===== config.mk =====
export PLATFORM = ihp-sg13g2
export DESIGN_NAME = hilo_unit
export DESIGN_NICKNAME = d
export VERILOG_FILES = /design/src/rtl/hilo_unit.sv
export SDC_FILE = /design/constraint.sdc
export NUM_CORES = 1
export LEC_CHECK = 0
export BUFFER_PORTS_ARGS = -buffer_cell sg13g2_buf_2
export CAP_MARGIN = 20
export CORE_ASPECT_RATIO = 2
export CORE_UTILIZATION = 50
export CTS_BUF_LIST = sg13g2_buf_8
export DETAILED_ROUTE_END_ITERATION = 10
export HOLD_SLACK_MARGIN = 0.03
export PLACE_DENSITY = 0.86
export SYNTH_ARGS = -nofsm -noshare
export SYNTH_HDL_FRONTEND = slang
export SYNTH_SLANG_ARGS = --single-unit

===== constraint.sdc =====
create_clock -name clock -period 2.6 [get_ports clock]
set_input_delay 0.39 -clock clock [delete_from_list [all_inputs] [get_ports clock]]
set_output_delay 0.39 -clock clock [all_outputs]
set_load 0.1 [all_outputs]

===== src/rtl/hilo_unit.sv =====
// HI/LO register pair and multiply/divide sequencer: gates the multiplier and
// divider controls, captures their results, and handles mthi/mtlo and aborts.
module hilo_unit #(
  parameter int TIMEOUT = 64
) (
  input  logic        clock,
  input  logic        reset,
  input  logic        mult_start,
  input  logic        div_start,
  input  logic [31:0] regB_out,
  input  logic        finalMult,
  input  logic [31:0] mult_hi,
  input  logic [31:0] mult_lo,
  input  logic        finalDiv,
  input  logic [31:0] div_hi,
  input  logic [31:0] div_lo,
  input  logic        hi_write,
  input  logic        lo_write,
  input  logic [31:0] write_data,
  output logic        multControl,
  output logic        divControl,
  output logic [31:0] hi_out,
  output logic [31:0] lo_out,
  output logic        busy,
  output logic        done,
  output logic        div_zero,
  output logic        timeout
);

  localparam int CW = $clog2(TIMEOUT);

  typedef enum logic [1:0] {
    IDLE     = 2'd0,
    MULT_RUN = 2'd1,
    DIV_RUN  = 2'd2
  } state_t;

  state_t          state_q;
  logic [CW-1:0]   cnt_q;
  logic            mult_ctl_q;
  logic            div_ctl_q;
  logic            busy_q;
  logic            done_q;
  logic            div_zero_q;
  logic            timeout_q;
  logic [31:0]     hi_q;
  logic [31:0]     lo_q;

  logic            fin_s;
  logic [31:0]     src_hi_s;
  logic [31:0]     src_lo_s;
  logic            capture_s;
  logic            watchdog_s;

  // Route the completion level and result pair of whichever unit is running.
  always_comb begin
    fin_s    = 1'b0;
    src_hi_s = mult_hi;
    src_lo_s = mult_lo;
    case (state_q)
      MULT_RUN: begin
        fin_s    = finalMult;
        src_hi_s = mult_hi;
        src_lo_s = mult_lo;
      end
      DIV_RUN: begin
        fin_s    = finalDiv;
        src_hi_s = div_hi;
        src_lo_s = div_lo;
      end
      default: begin
        fin_s    = 1'b0;
        src_hi_s = mult_hi;
        src_lo_s = mult_lo;
      end
    endcase
  end

  // First RUN cycle ignores completion: the multiplier is still clearing a stale finalMult.
  assign capture_s  = fin_s && (cnt_q != {CW{1'b0}});
  assign watchdog_s = (cnt_q == CW'(TIMEOUT - 1));

  // Sequencer FSM with registered control, status pulses and HI/LO.
  always_ff @(posedge clock or posedge reset) begin
    if (reset) begin
      state_q    <= IDLE;
      cnt_q      <= {CW{1'b0}};
      mult_ctl_q <= 1'b0;
      div_ctl_q  <= 1'b0;
      busy_q     <= 1'b0;
      done_q     <= 1'b0;
      div_zero_q <= 1'b0;
      timeout_q  <= 1'b0;
      hi_q       <= 32'd0;
      lo_q       <= 32'd0;
    end else begin
      done_q     <= 1'b0;
      div_zero_q <= 1'b0;
      timeout_q  <= 1'b0;
      case (state_q)
        IDLE: begin
          cnt_q <= {CW{1'b0}};
          if (hi_write) hi_q <= write_data;
          if (lo_write) lo_q <= write_data;
          if (mult_start) begin
            state_q    <= MULT_RUN;
            mult_ctl_q <= 1'b1;
            busy_q     <= 1'b1;
          end else if (div_start) begin
            if (regB_out != 32'd0) begin
              state_q   <= DIV_RUN;
              div_ctl_q <= 1'b1;
              busy_q    <= 1'b1;
            end else begin
              div_zero_q <= 1'b1;
            end
          end
        end
        MULT_RUN, DIV_RUN: begin
          if (capture_s || watchdog_s) begin
            state_q    <= IDLE;
            mult_ctl_q <= 1'b0;
            div_ctl_q  <= 1'b0;
            busy_q     <= 1'b0;
            cnt_q      <= {CW{1'b0}};
            if (capture_s) begin
              hi_q   <= src_hi_s;
              lo_q   <= src_lo_s;
              done_q <= 1'b1;
            end else begin
              timeout_q <= 1'b1;
            end
          end else begin
            cnt_q <= cnt_q + CW'(1);
          end
        end
        default: begin
          state_q    <= IDLE;
          mult_ctl_q <= 1'b0;
          div_ctl_q  <= 1'b0;
          busy_q     <= 1'b0;
          cnt_q      <= {CW{1'b0}};
        end
      endcase
    end
  end

  assign multControl = mult_ctl_q;
  assign divControl  = div_ctl_q;
  assign busy        = busy_q;
  assign done        = done_q;
  assign div_zero    = div_zero_q;
  assign timeout     = timeout_q;
  assign hi_out      = hi_q;
  assign lo_out      = lo_q;

endmodule


==> out/summary.txt, run 1 <==
status -> complete, but fails checks
Final WS setup -> 0.8531 ns
routing usage on Metal2 -> 0.3007
Metal4 Usage GRT -> 0.009253
CP Launch Type -> flop
Worst Path Buf+Inv -> 5
Tot GR Track Use -> 0.1135
final wirelength -> 24920 um
cells along the critical path -> buf_1, buf_1, buf_1, buf_1, buf_1, mux2_1, nand2_1, o21ai_1, mux2_2
global-route wire length before repair -> 37460 um
CP max FO -> 8
share of Yosys cell area claimed by the top area cell type -> 0.4072
fin. max-slew vios -> 0
worst skew pair latency -> 0.23 ns
vias in the first global route -> 5156
number of synthesized register bits -> 78
gpl congestion -> 0.6237
max-fanout violation count -> 1
Most Used Layer, Global Route -> Metal2
Cell Pwr Density -> 656.3 mW/mm^2
share of cells above drive strength 1 -> 0.3450
buffer count from post-CTS setup fixing -> 0
Layout Nets -> 1055
maximum VDD drop -> 6185 uV
Slowest-stage cell, CP -> dfrbpq_1
Crit path max-delay family -> buffers and inverters
Clock transition at path regs -> 0.03 ns
Yosys top cell by area -> dfrbpq_1
DR iter-0 viols -> 350
WP data arrival -> 1.86 ns
P&R area growth vs syn -> 28.77%
Design Power -> 7.931 mW
CTS H-Tree Depth -> 4
largest net degree at the start of global routing -> 17
critical path's most frequent cell -> buf_1
I/O Pins -> 270
post_cts resized -> 0
Seq/Total Area, Yosys -> 0.4072
Post-CTS Hold Buffers -> 0
per-cell routed wire length -> 29.15 um
routed vias/inst -> 5.978
initial antenna violation count -> 0
HPWL Detailed -> 21570 um
synth unique cells -> 29
Metal3 Use GR -> 0.1632
Post-Syn Area per Cell -> 17.25 um^2
min Tclk post-route -> 1.747 ns
fmax -> 0.5724 GHz
synthesized instance count -> 544
DP Cell Count -> 836
Worst-Margin Slew -> 0.2465 ns
Final Cell Area -> 0.01208 mm^2
top cells by area, synth -> dfrbpq_1 41%, mux2_1 24%, o21ai_1 13%
Die W -> 131.9 um
HP Class -> reg2reg
Detail Route Antenna Nets -> 0
CTS tree -> done
Max Cap Viol -> 0
sequential cell area -> 0.003821 mm^2
fin cells -> 855
via count -> 5111
final setup fails -> 0
Leakage -> 476.7 nW
# port buffers -> 269
Top FF cell, synth -> dfrbpq_1
dpl cell area -> 0.01167 mm^2
core area -> 0.01823 mm^2
Slew Limit Headroom -> 0.9017
critical path capture point type -> flop
FF-to-FF setup slack -> 0.85 ns
First-pass DRT Iterations -> 5
Netlist Area Pre-Place -> 0.009384 mm^2
area of the multi-input gates -> 0.004879 mm^2
Die Span Y -> 228.7 um
Hold Vio Cnt, Final -> 0
die area -> 0.03016 mm^2
Mapped Nets -> 744
Cell Rows -> 50
n_taps -> 0
clock root buffer -> buf_8
Longest Clk Path Bufs -> 2
clk sinks -> 78
Fillers -> 890
Synth Warn # -> 1
final core occ -> 0.6627
GRT Residual Overflow -> 0
Tcrit/Tclk final -> 0.6719
DR DRC count -> 0
clock buffer count from CTS -> 17
RSZ-0062 raised after global routing -> no
Clock Skew -> 0.004091 ns
dpl ws -> 0.8619 ns
CP max stage delay -> 0.25 ns
WHS -> 0.3007 ns
# diodes -> 0
Setup TNS -> 0 ns
failing checks -> fanout limit
Initial Util -> 0.5146
Worst EP required -> 2.71 ns
CP Class -> reg2reg
[state kept, by name, indices dropped and copies added, names as in the netlist]
signal,count
div_zero,1
done,1
timeout,1
hi_out,32
busy,1
state_q,2
divControl,1
cnt_q,6
lo_out,32
multControl,1
[kinds of logic after synthesis]
| kind of cell | synth area share |
|---|---|
| AO/OA/AOI/OAI | 0.1380 |
| XOR/XNOR | 0.009281 |
| buffers and inverters | 0.07289 |
| flip-flops | 0.4072 |
| multiplexers | 0.2483 |
| AND/OR/NAND/NOR | 0.1243 |
[where the power goes]
part           switching (mW)  total, mW  internal [mW]
clock                   0.302      0.780          0.477
combinational            3.03       4.50           1.47
sequential              0.216       2.65           2.43
total                    3.55       7.93           4.38
[worst paths after layout]
kind / startpoint / to / cells after the start
worst max-delay path: state_q[1]$_DFFE_PP0P_ / lo_out[29]$_DFFE_PP0P_ / 9
worst min-delay path: multControl$_DFFE_PP0P_ / multControl$_DFFE_PP0P_ / 2
worst max register to register: state_q[1]$_DFFE_PP0P_ / lo_out[29]$_DFFE_PP0P_ / 9
worst min register to register: multControl$_DFFE_PP0P_ / multControl$_DFFE_PP0P_ / 2
max in group asynchronous: reset / lo_out[6]$_DFFE_PP0P_ / 5
min in group asynchronous: reset / cnt_q[0]$_DFF_PP0_ / 2
[cells in the final DEF (no fill, tap or decap), drive strengths merged]
| cell | synthesis | layout |
|---|---|---|
| buf | 45 | 354 |
| o21ai | 132 | 132 |
| mux2 | 128 | 128 |
| dfrbpq | 78 | 78 |
| nand2 | 70 | 70 |
| nand2b | 32 | 32 |
| nor2 | 13 | 13 |
| nor4 | 9 | 9 |
| inv | 6 | 8 |
| nand3 | 5 | 5 |
| xor2 | 4 | 4 |
| a22oi | 3 | 3 |
| a21o | 3 | 3 |
| nand4 | 3 | 3 |
| a21oi | 3 | 3 |
| xnor2 | 2 | 2 |
| or2 | 2 | 2 |
| nand3b | 1 | 1 |
| nor2b | 1 | 1 |
| and4 | 1 | 1 |
| and3 | 1 | 1 |
| and2 | 1 | 1 |
| nor3 | 1 | 1 |
[layer usage]
layer	vias to the layer above	wire length [um]	part of all wire
Metal1	2613	-	-
Metal2	2317	13300	0.53
Metal3	181	10490	0.42
Metal4	0	1130	0.045
Metal5	-	0	0
[area by class of cell]
class                   count  share of cell area
flip-flops and latches     78              0.3162
inverters                   6            0.002853
multi-input cells         415              0.4038
repair buffers            337              0.2431
clock inverters             2           0.0009009
clock buffers              17             0.03318
[worst reg2reg max path: cells and delay by family (launching register included)]
family,cells,stage delay [ns]
multiplexers,2,0.35
flip-flops,1,0.25
buffers and inverters,5,0.95
AO/OA/AOI/OAI,1,0.05
AND/OR/NAND/NOR,1,0.04
[synth_stat cells, drive strengths merged, types with 2 or more instances]
| cell type | count |
|---|---|
| nor4 | 9 |
| o21ai | 132 |
| or2 | 2 |
| a22oi | 3 |
| nand2 | 70 |
| buf | 45 |
| nand3 | 5 |
| nand2b | 32 |
| a21o | 3 |
| xor2 | 4 |
| inv | 6 |
| xnor2 | 2 |
| mux2 | 128 |
| nor2 | 13 |
| nand4 | 3 |
| a21oi | 3 |
| dfrbpq | 78 |
No activity file was read; power rests on OpenSTA's default activity.
==> run 2: changes to the inputs <==
- ABC_AREA: not set -> 1
- CORE_UTILIZATION: 50 -> 42
- PLACE_DENSITY: 0.86 -> 0.82
- clock period: 2.6 -> 1.5 ns (I/O delays scaled with it)
==> out/summary.txt, run 2 <==
CP endpoint -> lo_out[11]$_DFFE_PP0P_
FF-to-FF setup slack -> 0.10 ns (-0.75 ns)
maximum VDD drop -> 18440 uV (+200%)
area of the multi-input gates -> 0.002987 mm^2 (-39%)
Slowest-stage cell, CP -> dfrbpq_1
DR DRC count -> 0 (unchanged)
Initial Util -> 0.4268 (-0.08785)
critical path capture point type -> flop
buffer count from post-CTS setup fixing -> 0 (unchanged)
DR iter-0 viols -> 397 (+13%)
sequential cell area -> 0.003821 mm^2 (unchanged)
global-route wire length before repair -> 33470 um (-11%)
Die Span Y -> 221.7 um (-3.1%)
clock root buffer -> buf_8
Leakage -> 499.3 nW (+4.7%)
Detail Route Antenna Nets -> 0 (unchanged)
Setup TNS -> 0 ns (unchanged)
CP Class -> reg2reg
final wirelength -> 23490 um (-5.7%)
I/O Pins -> 270 (unchanged)
Post-Syn Area per Cell -> 17.23 um^2 (-0.11%)
GRT Residual Overflow -> 0 (unchanged)
critical path's most frequent cell -> buf_1
CP max stage delay -> 0.23 ns (-0.02 ns)
per-cell routed wire length -> 31.33 um (+7.5%)
CTS H-Tree Depth -> 4 (unchanged)
clk sinks -> 78 (unchanged)
Longest Clk Path Bufs -> 2 (unchanged)
Post-synth top cells -> 78 x dfrbpq_1, 73 x nand2_1, 66 x o21ai_1
worst r2r src -> state_q[0]$_DFFE_PP0P_
top cells by area, synth -> dfrbpq_1 52%, a221oi_1 13%, o21ai_1 8.2%
R2R Path End -> lo_out[11]$_DFFE_PP0P_
Worst Path Buf+Inv -> 3 (-2)
fin. max-slew vios -> 0 (unchanged)
Metal3 Use GR -> 0.1447 (-0.01854)
synthesized instance count -> 425 (-22%)
Crit. Startpoint -> state_q[0]$_DFFE_PP0P_
FF-to-FF path depth -> 6 (-3)
gpl congestion -> 0.6363 (+2.0%)
Mapped Nets -> 625 (-16%)
Most Used Layer, Global Route -> Metal2
WP data arrival -> 1.49 ns (-0.37 ns)
Max Cap Viol -> 0 (unchanged)
Hold Vio Cnt, Final -> 0 (unchanged)
status -> complete, but fails checks
max-fanout violation count -> 1 (unchanged)
min Tclk post-route -> 1.400 ns (-0.3472 ns)
WHS -> 0.1660 ns (-0.1346 ns)
vias in the first global route -> 4329 (-16%)
commonest non-fill, non-tap cell in the layout -> buf_2
final setup fails -> 0 (unchanged)
Clock transition at path regs -> 0.03 ns (about the same)
Cell Pwr Density -> 1207 mW/mm^2 (+84%)
P&R area growth vs syn -> 39.64%
Top FF cell, synth -> dfrbpq_1
CTS tree -> done
routed vias/inst -> 6.087 (+1.8%)
core area -> 0.01716 mm^2 (-5.9%)
most common cell in the netlist -> dfrbpq_1
Worst-Margin Slew -> 0.2515 ns (+0.004961 ns)
routing usage on Metal2 -> 0.3157 (+0.01499)
share of Yosys cell area claimed by the top area cell type -> 0.5218 (+0.1146)
Seq/Total Area, Yosys -> 0.5218 (+0.1146)
Cell Rows -> 49 (-2.0%)
Clock Skew -> 0.006292 ns (+0.002201 ns)
Fillers -> 944 (+6.1%)
HPWL Detailed -> 20370 um (-5.6%)
cells along the critical path -> nor2b_2, buf_1, buf_1, buf_1, a221oi_1, o21ai_1
WP depth -> 6 (-3)
Worst EP required -> 1.59 ns (-1.12 ns)
Netlist Area Pre-Place -> 0.007323 mm^2 (-22%)
via count -> 4565 (-11%)
largest net degree at the start of global routing -> 17 (unchanged)
most frequent cells in the layout -> 274 x buf_2, 78 x dfrbpq_1, 73 x nand2_1, 66 x o21ai_1, 64 x a221oi_1
Layout Nets -> 950 (-10%)
initial antenna violation count -> 0 (unchanged)
worst skew pair latency -> 0.23 ns (about the same)
failing checks -> fanout limit
HP Class -> in2reg
CP max FO -> 8 (unchanged)
Post-CTS Hold Buffers -> 0 (unchanged)
Yosys top cell by area -> dfrbpq_1
share of cells above drive strength 1 -> 0.4227 (+0.07764)
Tcrit/Tclk final -> 0.9331 (+0.2612)
fmax -> 0.7144 GHz (+25%)
n_taps -> 0 (unchanged)
Synth Warn # -> 1 (unchanged)
Die W -> 128.4 um (-2.7%)
Tot GR Track Use -> 0.1111 (-0.002481)
CP Launch Type -> flop
# diodes -> 0 (unchanged)
Crit path max-delay family -> buffers and inverters
clock buffer count from CTS -> 17 (unchanged)
number of synthesized register bits -> 78 (unchanged)
RSZ-0062 raised after global routing -> no
First-pass DRT Iterations -> 5 (unchanged)
synth unique cells -> 22 (-24%)
Slew Limit Headroom -> 0.8997 (-0.001979)
Metal4 Usage GRT -> 0.001790 (-0.007464)
die area -> 0.02846 mm^2 (-5.6%)
# port buffers -> 269 (unchanged)
Design Power -> 12.35 mW (+56%)
run 2: changes by cell type after synthesis, moves of 19 or more:
cell | before | now
mux2_1 | 124 | 0
nor2_1 | 13 | 32
and2_1 | 1 | 32
o21ai_1 | 132 | 66
a221oi_1 | 0 | 64
nand2b_1 | 32 | 0
run 2: report_power, final:
part	switching [mW]	total, mW	internal [mW]
combinational	4.95	6.48	1.53
clock	0.534	1.36	0.827
sequential	0.329	4.50	4.17
total	5.81	12.3	6.53
run 2: how the worst min path moves through the flow:
| stage | from | endpoint | slack, ns | depth (start not counted) |
|---|---|---|---|---|
| 2_1_floorplan | cnt_q[0]$_DFF_PP0_ | cnt_q[0]$_DFF_PP0_ | 0.27 | 1 |
| 4_1_cts | div_start | div_zero$_DFF_PP0_ | 0.15 | 3 |
| 5_1_grt | div_start | div_zero$_DFF_PP0_ | 0.16 | 3 |
| 3_3_place_gp | hi_out[3]$_DFFE_PP0P_ | hi_out[3]$_DFFE_PP0P_ | 0.28 | 2 |
| 6_report | div_start | div_zero$_DFF_PP0_ | 0.17 | 3 |
| 3_5_place_dp | hi_out[4]$_DFFE_PP0P_ | hi_out[4]$_DFFE_PP0P_ | 0.28 | 2 |
run 2: layer usage:
layer / share of wire / wire [um] / vias up
Metal1: - / - / 2251
Metal2: 0.56 / 13270 / 2102
Metal3: 0.38 / 9023 / 212
Metal4: 0.051 / 1201 / 0
Metal5: 0 / 0 / -
run 2: what timing repair did:
action,CTS,global route
setup endpoints to repair,0,1
resized for setup,0,2
hold endpoints to repair,0,0
run 2: kinds of logic after synthesis:
kind of cell,count (synthesis),share of synthesized area
DFF,78,0.5218
and+or+nand+nor,170,0.1910
buffers and inverters,42,0.07086
AOI/OAI and AO/OA,135,0.2163
run 2: worst min-delay path: stages:
cell and delay (ns):
buf_2 0.06, inv_1 0.03, nor4_1 0.04
run 2: final cells by class:
class / instances / share of cell area
clock buffers: 17 / 0.03921
repair buffers: 337 / 0.2878
flip-flops and latches: 78 / 0.3737
inverters: 11 / 0.006210
clock inverters: 2 / 0.001065
multi-input cells: 305 / 0.2920
run 2: per-stage QoR:
stage,util,worst slack [ns],instance area (um^2),instances
floorplan,-,0.3886,7325,425
global placement,0.5716,0.2214,9809,731
detailed placement,0.5716,0.1369,9809,731
CTS,0.5956,0.1228,10220,750
global route,0.5960,0.006462,10230,750
finish,0.5960,0.1003,10230,750
==> run 3: changes to the inputs <==
- CORE_UTILIZATION: 42 -> 30
- PLACE_DENSITY: 0.82 -> 0.62
==> out/summary.txt, run 3 (synthesis gave the netlist of run 2 again) <==
status -> complete, but fails checks
failing checks -> fanout limit
final core occ -> 0.4313 (-0.1646)
WP data arrival -> 1.45 ns (-0.04 ns)
GRT Residual Overflow -> 0 (unchanged)
Die W -> 145.5 um (+13%)
Clock transition at path regs -> 0.03 ns (about the same)
gpl congestion -> 0.6688 (+5.1%)
Clock Skew -> 0.005562 ns (-0.0007307 ns)
most frequent cells in the layout -> 279 x buf_2, 78 x dfrbpq_1, 73 x nand2_1, 66 x o21ai_1, 64 x a221oi_1
Metal4 WL -> 620 um (-48%)
Crit path max-delay family -> buffers and inverters
Leakage -> 918.0 nW (+84%)
clk sinks -> 78 (unchanged)
FF-to-FF path depth -> 6 (unchanged)
share of cells above drive strength 1 -> 0.4382 (+0.01558)
# diodes -> 0 (unchanged)
Slew Limit Headroom -> 0.8952 (-0.004494)
post_cts resized -> 0 (unchanged)
Die Span Y -> 256.0 um (+15%)
Longest Clk Path Bufs -> 2 (unchanged)
routed wl Metal3 -> 10390 um (+15%)
First-pass DRT Iterations -> 4 (-1)
Initial Util -> 0.3039 (-0.1229)
Cell Pwr Density -> 1216 mW/mm^2 (+0.68%)
vias in the first global route -> 4601 (+6.3%)
initial antenna violation count -> 0 (unchanged)
min Tclk post-route -> 1.346 ns (-0.05408 ns)
Worst EP required -> 1.60 ns (about the same)
WHS Endpoint -> div_zero$_DFF_PP0_
cells along the critical path -> nor2b_2, buf_1, buf_2, buf_1, a221oi_1, o21ai_1
CTS H-Tree Depth -> 4 (unchanged)
via count -> 4459 (-2.3%)
Max Cap Viol -> 0 (unchanged)
Tcrit/Tclk final -> 0.8971 (-0.03605)
Post-CTS Hold Buffers -> 0 (unchanged)
HPWL Detailed -> 21360 um (+4.9%)
critical path's most frequent cell -> buf_1
die area -> 0.03723 mm^2 (+31%)
DR iter-0 viols -> 248 (-38%)
fmax -> 0.7431 GHz (+4.0%)
commonest non-fill, non-tap cell in the layout -> buf_2
maximum VDD drop -> 10130 uV (-45%)
worst r2r src -> state_q[0]$_DFFE_PP0P_
clock root buffer -> buf_8
critical path capture point type -> flop
core area -> 0.02410 mm^2 (+40%)
hold_sp -> div_start
HP Class -> in2reg
final wirelength -> 24540 um (+4.4%)
n_taps -> 0 (unchanged)
fin. max-slew vios -> 0 (unchanged)
Layout Nets -> 953 (+0.32%)
RSZ-0062 raised after global routing -> no
Tot GR Track Use -> 0.08958 (-0.02147)
global-route wire length before repair -> 35820 um (+7.0%)
P&R area growth vs syn -> 41.95%
Cell Rows -> 58 (+18%)
Setup TNS -> 0 ns (unchanged)
CP max stage delay -> 0.23 ns (about the same)
worst skew pair latency -> 0.23 ns (about the same)
routed vias/inst -> 5.922 (-2.7%)
Fillers -> 1522 (+61%)
CP max FO -> 8 (unchanged)
DR DRC count -> 0 (unchanged)
CP Launch Type -> flop
clock buffer count from CTS -> 17 (unchanged)
largest net degree at the start of global routing -> 17 (unchanged)
Slowest-stage cell, CP -> dfrbpq_1
I/O Pins -> 270 (unchanged)
Hold Vio Cnt, Final -> 0 (unchanged)
Detail Route Antenna Nets -> 0 (unchanged)
FF-to-FF setup slack -> 0.15 ns (+0.05 ns)
per-cell routed wire length -> 32.58 um (+4.0%)
Metal2 Wirelength -> 13530 um (+1.9%)
CTS tree -> done
R2R Path End -> hi_out[31]$_DFFE_PP0P_
Worst-Margin Slew -> 0.2628 ns (+0.01127 ns)
# port buffers -> 269 (unchanged)
Worst Hold Path Cells -> 3 (unchanged)
final setup fails -> 0 (unchanged)
CP Class -> reg2reg
max-fanout violation count -> 1 (unchanged)
Worst Path Buf+Inv -> 3 (unchanged)
==> run 3: cell count changes in the layout (fill, tap and decap cells not counted), sizes merged <==
cell  change
buf       +3
==> run 3: what timing repair did <==
| item | in CTS | in global routing |
|---|---|---|
| setup buffers | 0 | 2 |
| endpoints found under the hold margin | 0 | 0 |
| setup endpoints to repair | 0 | 15 |
==> run 3: metal layers <==
layer,part of all wire,vias up,global-route usage
Metal5,0,-,0
Metal4,0.025,0,0
Metal3,0.42,108,0.1313
Metal2,0.55,2085,0.2410
Metal1,-,2266,-
==> run 3: how the worst max path moves through the flow <==
stage                           start                endpoint  slack [ns]  cells past startpoint
2_1_floorplan                   reset        busy$_DFFE_PP0P_        0.39                      1
3_3_place_gp   state_q[0]$_DFFE_PP0P_   hi_out[2]$_DFFE_PP0P_        0.20                      7
3_5_place_dp   state_q[0]$_DFFE_PP0P_   hi_out[4]$_DFFE_PP0P_        0.11                      7
4_1_cts        state_q[0]$_DFFE_PP0P_   hi_out[4]$_DFFE_PP0P_        0.08                      7
5_1_grt        state_q[0]$_DFFE_PP0P_  hi_out[31]$_DFFE_PP0P_        0.04                      6
6_report       state_q[0]$_DFFE_PP0P_  hi_out[31]$_DFFE_PP0P_        0.15                      6
==> run 3: power breakdown <==
group | internal [mW] | total, mW | switching (mW)
clock network | 0.828 | 1.39 | 0.559
registers | 4.17 | 4.50 | 0.327
logic | 1.75 | 6.75 | 5.00
total | 6.75 | 12.6 | 5.88
==> run 3: final cells by class <==
| cell class | instances | area, um^2 | area share |
|---|---|---|---|
| Clock inverter | 2 | 10.89 | 0.001047 |
| Sequential cell | 78 | 3821 | 0.3676 |
| Multi-Input combinational cell | 305 | 2983 | 0.2870 |
| Clock buffer | 17 | 401.0 | 0.03858 |
| Inverter | 11 | 63.50 | 0.006109 |
| Timing Repair Buffer | 340 | 3115 | 0.2997 |
==> run 3: through the flow <==
stage,area [um^2],instances,total power [mW],hold WS [ns],setup slack [ns]
4_1_cts,10380,751,12.71,0.1440,0.07749
3_5_place_dp,9967,732,11.30,0.2815,0.1096
6_report,10390,753,12.63,0.1604,0.1544
5_1_grt,10390,753,13.28,0.1469,0.04165
3_3_place_gp,9967,732,11.19,0.2775,0.1986
2_1_floorplan,7325,425,9.651,0.2693,0.3886
==> run 3: worst register-to-register path, stage delays in order (launching register included) <==
cell and delay [ns]:
dfrbpq_1 0.23, nor2b_2 0.18, buf_1 0.22, buf_2 0.17, buf_1 0.17, a221oi_1 0.15
o21ai_1 0.10
